==> src/rtl/bcd_ascii_converter.sv <==
// Sequential double-dabble binary-to-decimal converter with ASCII output and overflow flag.
// Optional leading-zero blanking is enabled by defining BCD_ASCII_BLANK_EN.
module bcd_ascii_converter #(
  parameter int unsigned WIDTH  = 12,
  parameter int unsigned DIGITS = 4
) (
  input  logic                  clk,
  input  logic                  rst_n,
  input  logic                  start,
  input  logic [WIDTH-1:0]      value,
  output logic                  busy,
  output logic                  done,
  output logic [8*DIGITS-1:0]   ascii,
  output logic                  overflow
);

  localparam int unsigned NI = (3 * WIDTH) / 10 + 1;
  localparam int unsigned NX = (NI > DIGITS) ? NI : DIGITS;
  localparam int unsigned CW = (WIDTH > 1) ? $clog2(WIDTH) : 1;

  localparam logic [1:0] StIdle  = 2'd0;
  localparam logic [1:0] StAdd3  = 2'd1;
  localparam logic [1:0] StShift = 2'd2;
  localparam logic [1:0] StDone  = 2'd3;

  function automatic logic [8*DIGITS-1:0] ascii_reset();
    logic [8*DIGITS-1:0] r;
    for (int k = 0; k < int'(DIGITS); k++) begin
`ifdef BCD_ASCII_BLANK_EN
      r[8*k +: 8] = (k == 0) ? 8'h30 : 8'h20;
`else
      r[8*k +: 8] = 8'h30;
`endif
    end
    return r;
  endfunction

  logic [1:0]          state_q, state_d;
  logic [WIDTH-1:0]    op_q, op_d;
  logic [4*NI-1:0]     bcd_q, bcd_d;
  logic [CW-1:0]       cnt_q, cnt_d;
  logic                busy_q, busy_d;
  logic                done_q, done_d;
  logic [8*DIGITS-1:0] ascii_q, ascii_d;
  logic                ovf_q, ovf_d;

  logic [4*NX-1:0]     bcd_ext;
  logic [8*DIGITS-1:0] ascii_c;
  logic                ovf_c;
  logic [3:0]          nib;
`ifdef BCD_ASCII_BLANK_EN
  logic                lead;
`endif

  // Zero-extend the BCD register so DIGITS > NI reads as leading zeros.
  always_comb begin
    bcd_ext            = '0;
    bcd_ext[4*NI-1:0]  = bcd_q;
    ovf_c              = 1'b0;
    for (int unsigned k = DIGITS; k < NX; k++) begin
      ovf_c = ovf_c | (|bcd_ext[4*k +: 4]);
    end
    ascii_c = '0;
    nib     = '0;
`ifdef BCD_ASCII_BLANK_EN
    lead = ~ovf_c;
`endif
    for (int k = int'(DIGITS) - 1; k >= 0; k--) begin
      nib                = bcd_ext[4*k +: 4];
      ascii_c[8*k +: 8]  = {4'h3, nib};
`ifdef BCD_ASCII_BLANK_EN
      if (lead && (k > 0) && (nib == 4'd0)) begin
        ascii_c[8*k +: 8] = 8'h20;
      end else begin
        lead = 1'b0;
      end
`endif
    end
  end

  always_comb begin
    state_d = state_q;
    op_d    = op_q;
    bcd_d   = bcd_q;
    cnt_d   = cnt_q;
    busy_d  = busy_q;
    done_d  = 1'b0;
    ascii_d = ascii_q;
    ovf_d   = ovf_q;
    case (state_q)
      StIdle: begin
        if (start) begin
          op_d    = value;
          bcd_d   = '0;
          cnt_d   = '0;
          busy_d  = 1'b1;
          state_d = StAdd3;
        end
      end
      StAdd3: begin
        for (int k = 0; k < int'(NI); k++) begin
          if (bcd_q[4*k +: 4] >= 4'd5) begin
            bcd_d[4*k +: 4] = bcd_q[4*k +: 4] + 4'd3;
          end
        end
        state_d = StShift;
      end
      StShift: begin
        {bcd_d, op_d} = {bcd_q, op_q} << 1;
        if (cnt_q == CW'(WIDTH - 1)) begin
          state_d = StDone;
        end else begin
          cnt_d   = cnt_q + 1'b1;
          state_d = StAdd3;
        end
      end
      StDone: begin
        ascii_d = ascii_c;
        ovf_d   = ovf_c;
        done_d  = 1'b1;
        busy_d  = 1'b0;
        state_d = StIdle;
      end
      default: state_d = StIdle;
    endcase
  end

  always_ff @(posedge clk or negedge rst_n) begin
    if (!rst_n) begin
      state_q <= StIdle;
      op_q    <= '0;
      bcd_q   <= '0;
      cnt_q   <= '0;
      busy_q  <= 1'b0;
      done_q  <= 1'b0;
      ascii_q <= ascii_reset();
      ovf_q   <= 1'b0;
    end else begin
      state_q <= state_d;
      op_q    <= op_d;
      bcd_q   <= bcd_d;
      cnt_q   <= cnt_d;
      busy_q  <= busy_d;
      done_q  <= done_d;
      ascii_q <= ascii_d;
      ovf_q   <= ovf_d;
    end
  end

  assign busy     = busy_q;
  assign done     = done_q;
  assign ascii    = ascii_q;
  assign overflow = ovf_q;

endmodule

==> config.mk <==
export PLATFORM = asap7
export DESIGN_NAME = bcd_ascii_converter
export DESIGN_NICKNAME = d
export VERILOG_FILES = /design/src/rtl/bcd_ascii_converter.sv
export SDC_FILE = /design/constraint.sdc
export NUM_CORES = 1
export LEC_CHECK = 0
export ABC_AREA = 0
export BUFFER_PORTS_ARGS = -buffer_cell BUFx4_ASAP7_75t_R
export CORE_MARGIN = 0.75
export CORE_UTILIZATION = 55
export CORNER = TC
export DETAILED_ROUTE_END_ITERATION = 10
export PLACE_DENSITY = 0.86
export SLEW_MARGIN = 0
export SYNTH_ARGS = -nofsm -noshare
export SYNTH_HDL_FRONTEND = slang
export SYNTH_SLANG_ARGS = --single-unit
==> constraint.sdc <==
# times in ps, capacitances in fF
create_clock -name clk -period 270 [get_ports clk]
set_input_delay 40.5 -clock clk [delete_from_list [all_inputs] [get_ports clk]]
set_output_delay 40.5 -clock clk [all_outputs]
set_load 2 [all_outputs]
==> asap7_excerpts/config.mk <==
# From asap7/config.mk (excerpt)
# A value set with ?= is a default, which the design's own settings replace.
export DONT_USE_CELLS          = *x1p*_ASAP7* *xp*_ASAP7*
export DONT_USE_CELLS          += SDF* ICG*
export IO_PLACER_H             ?= M4
export IO_PLACER_V             ?= M5
export PLACE_DENSITY ?= 0.60
export MIN_ROUTING_LAYER       ?= M2
export MIN_CLK_ROUTING_LAYER   ?= M4
export MAX_ROUTING_LAYER       ?= M7
==> asap7_excerpts/tech.lef <==
# From asap7/lef/asap7_tech_1x_201209.lef (excerpt)
LAYER M2
  TYPE ROUTING ;
  DIRECTION HORIZONTAL ;
  WIDTH 0.018 ;
  PITCH 0.045 0.036 ;
END M2
LAYER M3
  TYPE ROUTING ;
  DIRECTION VERTICAL ;
  PITCH 0.036 ;
  WIDTH 0.018 ;
END M3
LAYER M4
  TYPE ROUTING ;
  DIRECTION HORIZONTAL ;
  PITCH 0.048 ;
  WIDTH 0.024 ;
END M4
LAYER M5
  TYPE ROUTING ;
  DIRECTION VERTICAL ;
  PITCH 0.048 ;
  WIDTH 0.024 ;
END M5
LAYER M6
  TYPE ROUTING ;
  DIRECTION HORIZONTAL ;
  PITCH 0.064 ;
  WIDTH 0.032 ;
END M6
LAYER M7
  TYPE ROUTING ;
  DIRECTION VERTICAL ;
  PITCH 0.064 ;
  WIDTH 0.032 ;
  TYPE ROUTING ;
  DIRECTION VERTICAL ;
END M7
# From asap7/lef/asap7sc7p5t_28_R_1x_220121a.lef (excerpt)
SITE asap7sc7p5t
  CLASS CORE ;
  SIZE 0.054 BY 0.270 ;
END asap7sc7p5t
==> asap7_excerpts/setRC.tcl <==
# From asap7/setRC.tcl (excerpt)
# Resistance in kohm and capacitance in fF, per um of wire. Final timing uses extracted values instead.
set_layer_rc -layer M2 -resistance 4.62311E-02 -capacitance 1.84542E-01
set_layer_rc -layer M3 -resistance 3.63251E-02 -capacitance 1.53955E-01
set_layer_rc -layer M4 -resistance 2.03083E-02 -capacitance 1.89434E-01
set_layer_rc -layer M5 -resistance 1.93005E-02 -capacitance 1.71593E-01
set_layer_rc -layer M6 -resistance 1.18619E-02 -capacitance 1.76146E-01
set_layer_rc -layer M7 -resistance 1.25311E-02 -capacitance 1.47030E-01
set_wire_rc -signal -resistance 3.23151E-02 -capacitance 1.73323E-01
set_wire_rc -clock -resistance 5.13971E-02 -capacitance 1.44549E-01
==> asap7_excerpts/cells.lib <==
/* Excerpt of the cell library that the flow read, with its values unchanged. Cells: for some kinds
   of gate, the type with the most instances after synthesis of the first run. It also covers part
   of the worst setup path after layout of the first run. Delay tables are given for some arcs of
   that path. Units and nominal conditions, the same in each file, are given once. Other cells,
   attributes and tables are omitted. */
/* asap7/lib/NLDM/asap7sc7p5t_INVBUF_RVT_TT_nldm_220122.lib.gz */
library (asap7sc7p5t_INVBUF_RVT_TT_nldm_211120) {
  delay_model : table_lookup;
  capacitive_load_unit (1,ff);
  leakage_power_unit : "1pW";
  time_unit : "1ps";
  voltage_unit : "1V";
  nom_temperature : 25;
  nom_voltage : 0.7;
  operating_conditions (PVT_0P7V_25C) {
    process : 1;
    temperature : 25;
    voltage : 0.7;
  }
  lu_table_template (delay_template_7x7_x1) {
    variable_1 : input_net_transition;
    variable_2 : total_output_net_capacitance;
  }
  cell (BUFx10_ASAP7_75t_R) {
    area : 0.20412;
    pin (Y) {
      direction : output;
      function : "A";
      max_capacitance : 368.64;
      timing () {
        related_pin : "A";
        timing_sense : positive_unate;
        timing_type : combinational;
        cell_fall (delay_template_7x7_x1) {
          index_1 ("5, 10, 20, 40, 80, 160, 320");
          index_2 ("5.76, 11.52, 23.04, 46.08, 92.16, 184.32, 368.64");
          values ( \
            "21.6777, 24.6511, 29.5356, 38.0035, 53.8344, 84.8502, 146.617", \
            "23.5471, 26.4885, 31.3623, 39.8417, 55.6574, 86.6947, 148.462", \
            "27.1776, 30.1376, 35.0221, 43.5095, 59.3371, 90.3602, 152.135", \
            "34.1834, 37.1681, 42.0433, 50.4936, 66.3514, 97.2964, 159.043", \
            "44.8089, 48.0645, 53.2207, 61.8474, 77.7196, 108.656, 170.195", \
            "59.4761, 63.0703, 68.6556, 77.7016, 93.6286, 124.613, 186.242", \
            "79.2877, 83.3689, 89.6327, 99.3516, 115.726, 146.59, 208.137" \
          );
        }
      }
    }
    pin (A) {
      direction : input;
      capacitance : 1.20694;
    }
  }
  cell (BUFx2_ASAP7_75t_R) {
    area : 0.0729;
    leakage_power () {
      value : 136.426;
    }
    pin (Y) {
      direction : output;
      function : "A";
      max_capacitance : 92.16;
    }
    pin (A) {
      direction : input;
      capacitance : 0.534279;
    }
  }
  cell (INVx1_ASAP7_75t_R) {
    area : 0.04374;
    leakage_power () {
      value : 51.1588;
    }
    pin (Y) {
      direction : output;
      function : "!A";
      max_capacitance : 46.08;
    }
    pin (A) {
      direction : input;
      capacitance : 0.619928;
    }
  }
}
/* asap7/lib/NLDM/asap7sc7p5t_OA_RVT_TT_nldm_211120.lib.gz */
library (asap7sc7p5t_OA_RVT_TT_nldm_211120) {
  cell (OA21x2_ASAP7_75t_R) {
    area : 0.10206;
    leakage_power () {
      value : 177.822;
    }
    pin (Y) {
      direction : output;
      function : "(A1 * B) + (A2 * B)";
      max_capacitance : 92.16;
    }
    pin (A1) {
      direction : input;
      capacitance : 0.554684;
    }
    pin (A2) {
      direction : input;
      capacitance : 0.584891;
    }
    pin (B) {
      direction : input;
      capacitance : 0.572654;
    }
  }
}
/* asap7/lib/NLDM/asap7sc7p5t_SEQ_RVT_TT_nldm_220123.lib */
library (asap7sc7p5t_SEQ_RVT_TT_nldm_220123) {
  lu_table_template (delay_template_7x7) {
    variable_1 : input_net_transition;
    variable_2 : total_output_net_capacitance;
  }
  cell (DFFASRHQNx1_ASAP7_75t_R) {
    area : 0.37908;
    leakage_power () {
      value : 288.555;
    }
    pin (QN) {
      direction : output;
      function : "IQN";
      max_capacitance : 46.08;
      timing () {
        related_pin : "CLK";
        timing_sense : non_unate;
        timing_type : rising_edge;
        cell_fall (delay_template_7x7) {
          index_1 ("5, 10, 20, 40, 80, 160, 320");
          index_2 ("0.72, 1.44, 2.88, 5.76, 11.52, 23.04, 46.08");
          values ( \
            "52.3163, 58.133, 67.2161, 80.6453, 102.26, 141.037, 216.121", \
            "54.0278, 59.8579, 68.9454, 82.3745, 103.994, 142.767, 217.848", \
            "57.3852, 63.2169, 72.3062, 85.7377, 107.359, 146.133, 221.215", \
            "63.0432, 68.8819, 77.9739, 91.4094, 113.046, 151.79, 226.828", \
            "71.2421, 77.1001, 86.1947, 99.6339, 121.274, 160.028, 235.072", \
            "82.509, 88.3227, 97.4044, 110.844, 132.466, 171.227, 246.26", \
            "97.6352, 103.419, 112.47, 125.896, 147.549, 186.348, 261.403" \
          );
        }
      }
    }
    pin (CLK) {
      direction : input;
      capacitance : 0.462899;
    }
    pin (D) {
      direction : input;
      capacitance : 0.561679;
    }
    pin (RESETN) {
      direction : input;
      capacitance : 0.73979;
    }
    pin (SETN) {
      direction : input;
      capacitance : 1.07945;
    }
    ff (IQN,IQNN) {
      clear : "!SETN";
      clocked_on : "CLK";
      next_state : "!D";
      preset : "!RESETN";
    }
  }
}
# Yosys cells after proc, flatten, opt, wreduce, memory -nomap -nowiden
# Cells that the tools add are included.
# word_totals
register_bits	52
in_bits	15
output_inout_bits	35
word_cells	57
# classes
addsub	5
order_cmp	4
n_eq_ne	10
muxes	17
reduce_logical	11
# op_table
op	n
one-hot mux 16 bit (3 select lines)	1
2-to-1 mux 4 bit	6
one-hot mux 12 bit (2 select lines)	1
adder 4 x 2 -> 4 bit, second input constant	4
greater-or-equal comparator 4 x 3 -> 1 bit, second input constant	4
2-to-1 mux 16 bit	1
AND reduction 3 bit	5
2-to-1 mux 12 bit	1
!= test 2 bit, second input constant	6
one-hot mux 2 bit (4 select lines)	1
one-hot mux 4 bit (2 select lines)	1
adder 4 x 1 -> 4 bit, second input constant	1
equality test 2 bit, second input constant	2
equality test 4 bit, second input constant	1
2-to-1 mux 2 bit	2
AND reduction 2 bit	2
nonzero test 2 bit	2
nonzero test 3 bit	1
equality test 2 x 1 -> 1 bit, second input constant	1
zero test 2 bit	1
2-to-1 mux 1 bit	2
one-hot mux 1 bit (2 select lines)	1

# Logic depth before layout (Yosys ltp)
# Gate-level depths: netlist of the first run.
# depth
depth_word	3
depth_mapped	6
mapped_depth_nobuf	5

# Worst setup path before layout of the first run
# Ideal clock, no wire load.
# synth_timing
kind	register -> register
from	register state_q[0]
to	register op_q[2]
arrival_ps	206.8
setup_slack_ps	37.4
stages_incl_launch_ff	7
n_path_buf	2
cell_sequence	DFFASRHQNx1 > INVx4 > BUFx12f > BUFx12f > OR3x1 > OA211x2 > AOI21x1
# synth_between
elab_chain_len	3
# synth_lines
item	line_no	rtl
start, declared	38	logic [1:0] state_q, state_d;
start signal, assigned	130	state_q <= StIdle;
start signal, assigned	139	state_q <= state_d;
equality test 2 bit / zero test 2 bit (equally long branches)	90	case (state_q)
nonzero test 2 bit (no source line) / != test 2 bit (equally long branches)	n/a	
AND reduction 2 bit (no source line)	n/a	
end signal, assigned	140	op_q <= op_d;
end, declared	39	logic [WIDTH-1:0] op_q, op_d;
# Several ways; a longest one is shown, not always the timed one.
# A chain may end at the register's enable or synchronous reset.

# Worst setup path after layout of the first run
# layout_timing
from	register state_q[1]
to	register bcd_q[7] (netlist: bcd_ext[7])
# layout_between
elab_chain_len	3
# layout_lines
item	line_no	rtl
equality test 2 x 1 -> 1 bit (tied with other cells)	90	
!= test 2 bit (no source line) / nonzero test 3 bit (equally long branches)	n/a	
AND reduction 3 bit (no source line)	n/a	
end signal, assigned	132	bcd_q <= '0;
end signal, assigned	141	bcd_q <= bcd_d;
end, declared	40	logic [4*NI-1:0] bcd_q, bcd_d;
# Several ways; a longest one is shown, not always the timed one.

# Use of the excerpt's cells after synthesis of the first run
# synth_cell_usage
cell	n	total_area_um2
DFFASRHQNx1	52	19.712
INVx1	51	2.231
OA21x2	31	3.164
BUFx2	26	1.895
types not in the excerpt (30)	192	21.360
total	352	48.362

# Worst setup path after layout of the first run, arc by arc
# Loads are pin plus wire capacitance. Wire resistance can move a delay away from a plain table lookup.
# layout_path_start
kind	register -> register
launch_clock_arrival_ps	58.0
# layout_path_arcs
cell	pins	edges	wire_delay_in_ps	in_slew_ps	output_load_fF	cell_delay_ps	out_arrival_ps
DFFASRHQNx1	CLK -> QN	rise -> fall	0.0	46.9	1.89	73.1	131.1
BUFx10	A -> Y	fall -> fall	0.1	31.7	28.05	39.6	170.8
OR2x2	B -> Y	fall -> fall	1.7	30.1	4.27	36.4	208.9
INVx6	A -> Y	fall -> rise	0.3	22.5	38.54	30.5	239.7
AO221x1	C -> Y	rise -> rise	12.2	76.3	0.63	35.1	287.0
AO21x1	A2 -> Y	rise -> rise	0.0	12.8	0.63	18.7	305.8
# layout_capture
arrival_ps	305.8
required_ps	314.5
setup_slack_ps	8.7

==> results.md, run 1 <==
* Final slew viol count at 0
* Commonest non-fill, non-tap cells in the layout: 60 x TIEHIx1, 52 x DFFASRHQNx1, 51 x INVx1
* Slew margin rel. at 61.46%
* M4 wire len at 75 µm
* Cell Count, Final, Fillers Out at 499
* Status: finished, final reports clean
* Share of the synthesized area in the top cell type at 40.76%
* Initial DRC Count at 26
* Placer Congestion at 0.5599
* Power Total at 1.412 mW
* Port bufs at 32
* Busiest grt layer: M3
* Leak Pwr at 36.58 nW
* CTS tree: built
* GR Util M4 at 2.175%
* Avg WL per Cell at 1.659 µm
* Largest area contributor in the netlist: DFFASRHQNx1
* Diodes inserted at 0
* WL M3 at 447 µm
* WL M2 at 283 µm
* DRT Pass-1 Iters at 4
* Part of the Yosys area used for sequential elements at 40.76%
* Root Driver: BUFx2
* Design area at 54.40 µm²
* Vias in the first global route at 3,207
* Max frequency at 3827 MHz
* Share of layout cells above drive strength 1 at 29.23%
* Final Hold Vio Count at 0
* Count of cell types in the netlist at 34
* GR Util M3 at 19.48%
* Crit share post-route at 96.77%
* Critical Path AT at 306 ps
* Global route total overflow at 0
* Final WL at 828 µm
* Critical Path Max Stage Delay at 73 ps
* Via-per-instance ratio at 6.693
* Total number of vias at 3,340
* Final Util at 63.43%
* Syn Inst Count at 352
* IO Count at 50
* Area growth syn-to-layout at 12.48%
* Most common cell after layout, fill and taps aside: TIEHIx1
* CTS HTree Levels at 2
* Critical path endpoint category: flip-flop
* Die area at 118.3 µm²
* Mapped Area at 48.36 µm²
* Critical path peak fanout at 45
* Cell Area, Placed at 53.60 µm²
* Critical path cell sequence: BUFx10 > OR2x2 > INVx6 > AO221x1 > AO21x1
* Clock-pin slew on the worst setup and hold paths at 50 ps
* Starting Density at 56.39%
* Final worst slack at 8.724 ps
* Mean area per synthesized cell at 0.1374 µm²
* Power per cell area at 25,960 mW/mm²
* Chip Height at 10.88 µm
* Cell at the slowest stage of the critical path: DFFASRHQNx1
* Hold/Removal Path Class: input port to asynchronous set/reset pin
* Startpoint Class: flip-flop
* Fin nets at 445
* Final setup violation count at 0
* Crit Path Class: flip-flop to flip-flop
* Die X at 10.88 µm
* Sum Neg Setup Slack at 0 ps
* CTS resizes at 0
* Pre-CTS setup slack at 23.67 ps
* Final HPWL from detailed placement at 586.1 µm
* Largest net degree at the start of global routing at 53
* Seq cells post-synth at 52
* Post-CTS Setup Inserts at 0
* Layout Skew at 5.358 ps
* Synth top area cells: DFFASRHQNx1 41%, OA21x2 6.5%, AOI21x1 5.5%
* Hold_ws at 10.03 ps
* Peak supply drop at 7.990 mV
* Worst-Skew Late Latency at 59 ps
* CTS Sinks at 52
* Synth Warn # at 1
* First-pass GRT wire length at 1.408 mm
* DRC Markers at 0
* Gr usage total at 8.652%
* Max Root-Sink Buffers at 2
* Total core area at 85.76 µm²
* RSZ-0062 raised after global routing: false
* Total CTS buffers at 5
* Worst slew pin tran at 123.3 ps
* Routed Antenna Nets at 0
* Cells after DPL at 490
* Global routing usage on M2 at 18.14%
* Rows at 34
* MaxCap Viol Count at 0
* Period minus WS final at 261.3 ps
* Required time worst endpoint at 315 ps
## where the power goes
part           internal (mW)  switching, mW
combinational          0.409          0.404
sequential             0.383          0.103
clock                 0.0380         0.0746
total                  0.831          0.581
## critical path: cells and delay by family, from the launching register on
kind	cells	cell delay [ps]
AOI/OAI and AO/OA	2	54
DFF	1	73
buffers and inverters	2	70
and+or+nand+nor	1	36
## logic make-up after synthesis
logic type	Yosys count	share of synthesized area (%)
AOI/OAI and AO/OA	111	27.95
and+or+nand+nor	89	16.64
xor gates and xnor gates	1	0.3316
other	2	0.1809
DFF	52	40.76
buffers and inverters	97	14.14
## worst paths after layout
path / startpoint / to / slack [ps] / depth (start not counted)
worst max-delay path: state_q[1]$_DFFE_PN0P_ / bcd_ext[7]$_DFFE_PN0P_ / 9 / 5
worst min-delay path: rst_n / ascii[24]$_DFFE_PN0P_ / 10 / 2
worst max register to register: state_q[1]$_DFFE_PN0P_ / bcd_ext[7]$_DFFE_PN0P_ / 9 / 5
worst min register to register: op_q[2]$_DFFE_PN0P_ / op_q[2]$_DFFE_PN0P_ / 55 / 1
max in group asynchronous: rst_n / op_q[0]$_DFFE_PN0P_ / 223 / 2
min in group clk: value[0] / op_q[0]$_DFFE_PN0P_ / 17 / 3
## cell usage after synthesis
| cell type | count |
|---|---|
| DFFASRHQNx1 | 52 |
| INVx1 | 51 |
| OA21x2 | 31 |
| BUFx2 | 26 |
| AOI21x1 | 23 |
| OR3x1 | 22 |
| AND3x1 | 18 |
| AO21x1 | 17 |
| NAND2x1 | 17 |
| OA211x2 | 11 |
| AND2x2 | 10 |
| BUFx3 | 9 |
| OA31x2 | 8 |
| OR4x1 | 8 |
| AND4x1 | 6 |
| NOR2x1 | 6 |
| AO32x1 | 5 |
| BUFx12f | 5 |
| AO221x1 | 4 |
| AO31x2 | 4 |
| AOI22x1 | 4 |
| INVx3 | 2 |
| OAI21x1 | 2 |
| AND2x4 | 1 |
| AO21x2 | 1 |
| AO22x1 | 1 |
| BUFx4f | 1 |
| BUFx6f | 1 |
| INVx4 | 1 |
| INVx6 | 1 |
| OR2x2 | 1 |
| TIEHIx1 | 1 |
| TIELOx1 | 1 |
| XNOR2x2 | 1 |
## layout make-up
cell class	instances	area [µm²]
Tie cell	69	3.018
Multi-Input combinational cell	201	21.72
Fill cell	472	31.36
Tap cell	68	1.983
Timing Repair Buffer	46	4.651
Sequential cell	52	19.71
Clock buffer	6	0.5686
Clock inverter	2	0.1604
Inverter	55	2.581
## metal layers
metal / up-vias / part of all wire, %
M2: 1820 / 34
M7: - / 0
M6: 0 / 0
M4: 32 / 9.1
M1: 1268 / -
M3: 220 / 54
M5: 0 / 2.5
## state kept, by name, indices dropped and copies added (netlist names)
register  cells
state_q       2
bcd_ext      16
cnt_q         4
busy          1
op_q         12
done          1
ascii        16
## what timing repair did
action                                  4_1_cts  5_1_grt
endpoints found under the setup margin        0        0
hold buffers                                  1        0
endpoints found under the hold margin        16        0
No activity file was read; power rests on OpenSTA's default activity.
==> run 2: changes to the inputs <==
--- a/config.mk
+++ b/config.mk
@@ -10,6 +10,7 @@
 export CORE_MARGIN = 0.75
 export CORE_UTILIZATION = 55
 export CORNER = TC
+export CTS_BUF_LIST = BUFx16f_ASAP7_75t_R
 export DETAILED_ROUTE_END_ITERATION = 10
 export PLACE_DENSITY = 0.86
 export SLEW_MARGIN = 0
==> run 2 against run 1 <==
Net effect:
- final cell count decreased by 0.20%
- sequential power increased by 1%
- routed wire length increased by 0.36%
- highest routed layer unchanged
- via count increased by 0.27%
- register-to-register slack improved by 5 ps
- clock skew decreased by 1.8 ps
==> results.md, run 2 (same netlist as run 1, synthesis figures left out) <==
* Critical Path Max Stage Delay at 64 ps
* GR Util M4 at 1.974%
* Total core area at 85.76 µm²
* Sum Neg Setup Slack at 0 ps
* Max Root-Sink Buffers at 2
* Area growth syn-to-layout at 14.59%
* Clock Power Share at 14.5%
* Fin nets at 444
* Most common cell after layout, fill and taps aside: TIEHIx1
* Worst slew pin tran at 122.8 ps
* Via-per-instance ratio at 6.725
* Final slew viol count at 0
* Commonest non-fill, non-tap cells in the layout: 60 x TIEHIx1, 52 x DFFASRHQNx1, 51 x INVx1
* Cell at the slowest stage of the critical path: DFFASRHQNx1
* Startpoint Class: flip-flop
* Die area at 118.3 µm²
* GR Util M3 at 19.64%
* CTS resizes at 0
* Initial DRC Count at 56
* Reg power frac at 32.2%
* Cell Int Power at 0.9297 mW
* Global routing usage on M2 at 18.42%
* Hold/Removal Path Class: input port to asynchronous set/reset pin
* Slew margin rel. at 61.63%
* Crit share post-route at 94.91%
* Final HPWL from detailed placement at 586.1 µm
* Rows at 34
* MaxCap Viol Count at 0
* Critical Path AT at 279 ps
* Starting Density at 56.39%
* IO Count at 50
* CTS HTree Levels at 2
* Status: finished, final reports clean
* Chip Height at 10.88 µm
* Leak Pwr at 38.48 nW
* Root Driver: BUFx16f
* Max frequency at 3902 MHz
* Gr usage total at 8.688%
* CTS tree: built
* Placer Congestion at 0.5599
* DRC Markers at 0
* Critical path peak fanout at 45
* Port bufs at 32
* CP top delay family: buffers and inverters
* Share of layout cells above drive strength 1 at 29.07%
* Busiest grt layer: M3
* Total number of vias at 3,349
* Routed Antenna Nets at 0
* Critical path cell sequence: BUFx10 > OR2x2 > INVx6 > OR3x1 > OA31x2
* Global route total overflow at 0
* Hold buffers post-CTS at 0
* Diodes inserted at 0
* Layout Skew at 3.599 ps
* Required time worst endpoint at 293 ps
* First-pass GRT wire length at 1.414 mm
* Final setup violation count at 0
* Reg2Reg Setup Slack at 14 ps
* Final Hold Vio Count at 0
* Crit Path Class: flip-flop to flip-flop
* Peak supply drop at 10.06 mV
* CP Buf/Inv Count at 2
* Clock-pin slew on the worst setup and hold paths at 14 ps
* Avg WL per Cell at 1.669 µm
* Power per cell area at 27,540 mW/mm²
* Largest net degree at the start of global routing at 53
* Post-CTS Setup Inserts at 0
* Sw Ratio at 39.08%
* Total CTS buffers at 5
* Hold_ws at 21.91 ps
* Combinational power share at 53.3%
* RSZ-0062 raised after global routing: false
* Psw at 0.5963 mW
* Final WL at 831 µm
* Die X at 10.88 µm
* Critical path endpoint category: flip-flop
* DRT Pass-1 Iters at 4
* Worst-Skew Late Latency at 42 ps
* Period minus WS final at 256.3 ps
* Vias in the first global route at 3,204
* CTS Sinks at 52
## run 2: changes by cell type in the layout (fill, tap and decap cells not counted), sizes merged
cell / before / now
BUF: 52 / 50
INV: 57 / 58
## run 2: final timing paths
check                                            start                      end  cells past startpoint
worst max-delay path            state_q[1]$_DFFE_PN0P_  bcd_ext[14]$_DFFE_PN0P_                      5
worst min-delay path                             rst_n    ascii[25]$_DFFE_PN0P_                      1
worst max register to register  state_q[1]$_DFFE_PN0P_  bcd_ext[14]$_DFFE_PN0P_                      5
worst min register to register     op_q[2]$_DFFE_PN0P_      op_q[2]$_DFFE_PN0P_                      1
max in group asynchronous                        rst_n      op_q[5]$_DFFE_PN0P_                      1
min in group clk                              value[0]      op_q[0]$_DFFE_PN0P_                      3
## run 2: final cells by class
type	instances	area [µm²]
Clock buffer	5	1.604
Clock inverter	3	0.2187
Fill cell	458	30.34
Inverter	55	2.581
Multi-Input combinational cell	201	21.72
Sequential cell	52	19.71
Tap cell	68	1.983
Tie cell	69	3.018
Timing Repair Buffer	45	4.578
## run 2: per-layer routing
metal	wire length, µm	vias up
M1	-	1266
M2	286	1827
M3	444	222
M4	79	34
M5	20	0
M6	0	0
M7	0	-
## run 2: per-stage QoR
step / total power [mW] / setup slack (ps) / utilization, % / area (µm²) / cells
4_1_cts: 1.528 / 20.82 / 64.62 / 55.42 / 498
5_1_grt: 1.581 / 7.815 / 64.62 / 55.42 / 498
6_report: 1.526 / 13.75 / 64.62 / 55.42 / 498
2_1_floorplan: 1.206 / 37.39 / - / 51.29 / 419
3_5_place_dp: 1.306 / 23.67 / 62.50 / 53.60 / 490
3_3_place_gp: 1.291 / 26.17 / 62.50 / 53.60 / 490
## run 2: power groups by stage
stage               registers, mW  clock network, mW  logic [mW]
CTS                         0.491              0.223       0.813
detailed placement          0.495                  0       0.811
global placement            0.492                  0       0.798
global route                0.499              0.229       0.853
floorplan                   0.468                  0       0.738
finish                      0.491              0.221       0.814
==> run 3: changes to the inputs <==
==> constraint.sdc (replaced) <==
# times in ps, capacitances in fF
create_clock -name clk -period 260 [get_ports clk]
set_input_delay 39 -clock clk [delete_from_list [all_inputs] [get_ports clk]]
set_output_delay 39 -clock clk [all_outputs]
set_load 2 [all_outputs]
==> run 3 against run 2 <==
Net effect:
- non-clock buffer count rose by 1
- core utilization barely moved
- worst hold slack got worse by 7.7 ps
- combinational power rose by 4.4%
- sequential power rose by 4%
- final cell count rose by 0.20%
- register-to-register slack got worse by 9 ps
- critical path depth did not move
- die area did not move
- design area barely moved
- maximum frequency rose by 0.46%
- critical path type unchanged
- critical endpoint is now bcd_ext[2]$_DFFE_PN0P_
- largest cell class unchanged
==> results.md, run 3 (same netlist as run 1, synthesis figures left out) <==
* Status: finished, final reports clean
* Cell at the slowest stage of the critical path: DFFASRHQNx1
* Share of layout cells above drive strength 1 at 29.00%
* Most common cell after layout, fill and taps aside: TIEHIx1
* IO Count at 50
* Total CTS buffers at 5
* Root Driver: BUFx16f
* Gr usage total at 8.983%
* Port bufs at 32
* Largest net degree at the start of global routing at 53
* Fill count at 442
* Critical path peak fanout at 45
* Crit share post-route at 98.11%
* Avg WL per Cell at 1.731 µm
* Power per cell area at 28,640 mW/mm²
* First-pass GRT wire length at 1.444 mm
* Commonest non-fill, non-tap cells in the layout: 60 x TIEHIx1, 52 x INVx1, 52 x DFFASRHQNx1
* Rows at 34
* Area growth syn-to-layout at 14.56%
* Hold/Removal Path Class: input port to asynchronous set/reset pin
* DRT Pass-1 Iters at 4
* Final setup violation count at 0
* Global route total overflow at 0
* CTS tree: built
* Period minus WS final at 255.1 ps
* Max Root-Sink Buffers at 2
* Hold_ws at 14.23 ps
* CTS resizes at 0
* Worst-Skew Late Latency at 41 ps
* MaxCap Viol Count at 0
* Die X at 10.88 µm
* Final Hold Vio Count at 0
* Critical path endpoint category: flip-flop
* Startpoint Class: flip-flop
* RSZ-0062 raised after global routing: false
* Layout Skew at 2.835 ps
* Total number of vias at 3,435
* Psw at 0.6223 mW
* Multi-input combinational cell area at 21.72 µm²
* CTS HTree Levels at 2
* Critical path cell sequence: BUFx6f > OR2x2 > INVx6 > OR3x1 > OA31x2
* FF/Latch Area at 19.71 µm²
* Reg power frac at 32.2%
* Via-per-instance ratio at 6.884
* Critical Path AT at 277 ps
* Reg-to-reg endpoint: bcd_ext[2]$_DFFE_PN0P_
* Final HPWL from detailed placement at 610.3 µm
* DRC Markers at 0
* Hold buffers post-CTS at 0
* Die area at 118.3 µm²
* Required time worst endpoint at 282 ps
* Chip Height at 10.88 µm
* Worst slew pin tran at 143.4 ps
* Starting Density at 56.39%
* Crit Path Class: flip-flop to flip-flop
* Placer Congestion at 0.5626
* Peak supply drop at 8.514 mV
* R2R cell count at 5
* Combinational power share at 53.6%
* Leak Pwr at 38.40 nW
* Worst R2R Start: state_q[1]$_DFFE_PN0P_
* Diodes inserted at 0
* Reg2Reg Setup Slack at 5 ps
* Clock-pin slew on the worst setup and hold paths at 12 ps
* Fin nets at 445
* Total core area at 85.76 µm²
* Final WL at 864 µm
* Max frequency at 3920 MHz
* Sum Neg Setup Slack at 0 ps
* Cell Int Power at 0.9643 mW
* Sw Ratio at 39.22%
* Vias in the first global route at 3,249
* CP Buf/Inv Count at 2
* Final slew viol count at 0
* CTS Sinks at 52
* Post-CTS Setup Inserts at 0
* Routed Antenna Nets at 0
* Critical Path Max Stage Delay at 63 ps
* Initial DRC Count at 135
* CP top delay family: simple AND/OR/NAND/NOR gates
* Clock Power Share at 14.2%
* Slew margin rel. at 55.18%
## run 3: cell type report
class / instances / share of cell area [%]
repair buffers: 46 / 8.316
inverters: 55 / 4.658
multi-input cells: 201 / 39.21
clock buffers: 5 / 2.895
tie cells: 69 / 5.447
well taps: 68 / 3.579
flip-flops and latches: 52 / 35.58
clock inverters: 3 / 0.3158
## run 3: worst max-delay path by stage
stage	startpoint	end	slack, ps	depth (start not counted)
floorplan	state_q[0]$_DFFE_PN0P_	op_q[2]$_DFFE_PN0P_	27	6
global placement	state_q[0]$_DFFE_PN0P_	op_q[6]$_DFFE_PN0P_	18	5
detailed placement	state_q[0]$_DFFE_PN0P_	op_q[6]$_DFFE_PN0P_	9	5
CTS	state_q[0]$_DFFE_PN0P_	bcd_ext[2]$_DFFE_PN0P_	11	4
global route	state_q[1]$_DFFE_PN0P_	bcd_ext[2]$_DFFE_PN0P_	0.1	5
finish	state_q[1]$_DFFE_PN0P_	bcd_ext[2]$_DFFE_PN0P_	5	5
## run 3: per-stage QoR
step	cell area (µm²)	worst slack [ps]	instances	util (%)	power, mW
floorplan	51.29	27.39	419	-	1.253
global placement	53.63	18.13	491	62.53	1.342
detailed placement	53.63	8.594	491	62.53	1.360
CTS	55.40	11.20	499	64.60	1.585
global route	55.40	0.1114	499	64.60	1.641
finish	55.40	4.923	499	64.60	1.587
## run 3: power groups by stage
stage                     registers (mW)  clock network [mW]  logic (mW)
after global placement             0.511                   0       0.831
final                              0.511               0.225       0.850
after CTS                          0.511               0.226       0.848
after global routing               0.519               0.233       0.889
after floorplan                    0.486                   0       0.766
after detailed placement           0.515                   0       0.845
## run 3: layer usage
| layer | track usage [%] | wire [µm] |
|---|---|---|
| M4 | 2.342 | 77 |
| M3 | 19.46 | 470 |
| M6 | 0 | 0 |
| M2 | 19.63 | 292 |
| M5 | 2.089 | 23 |
| M7 | 0 | 0 |
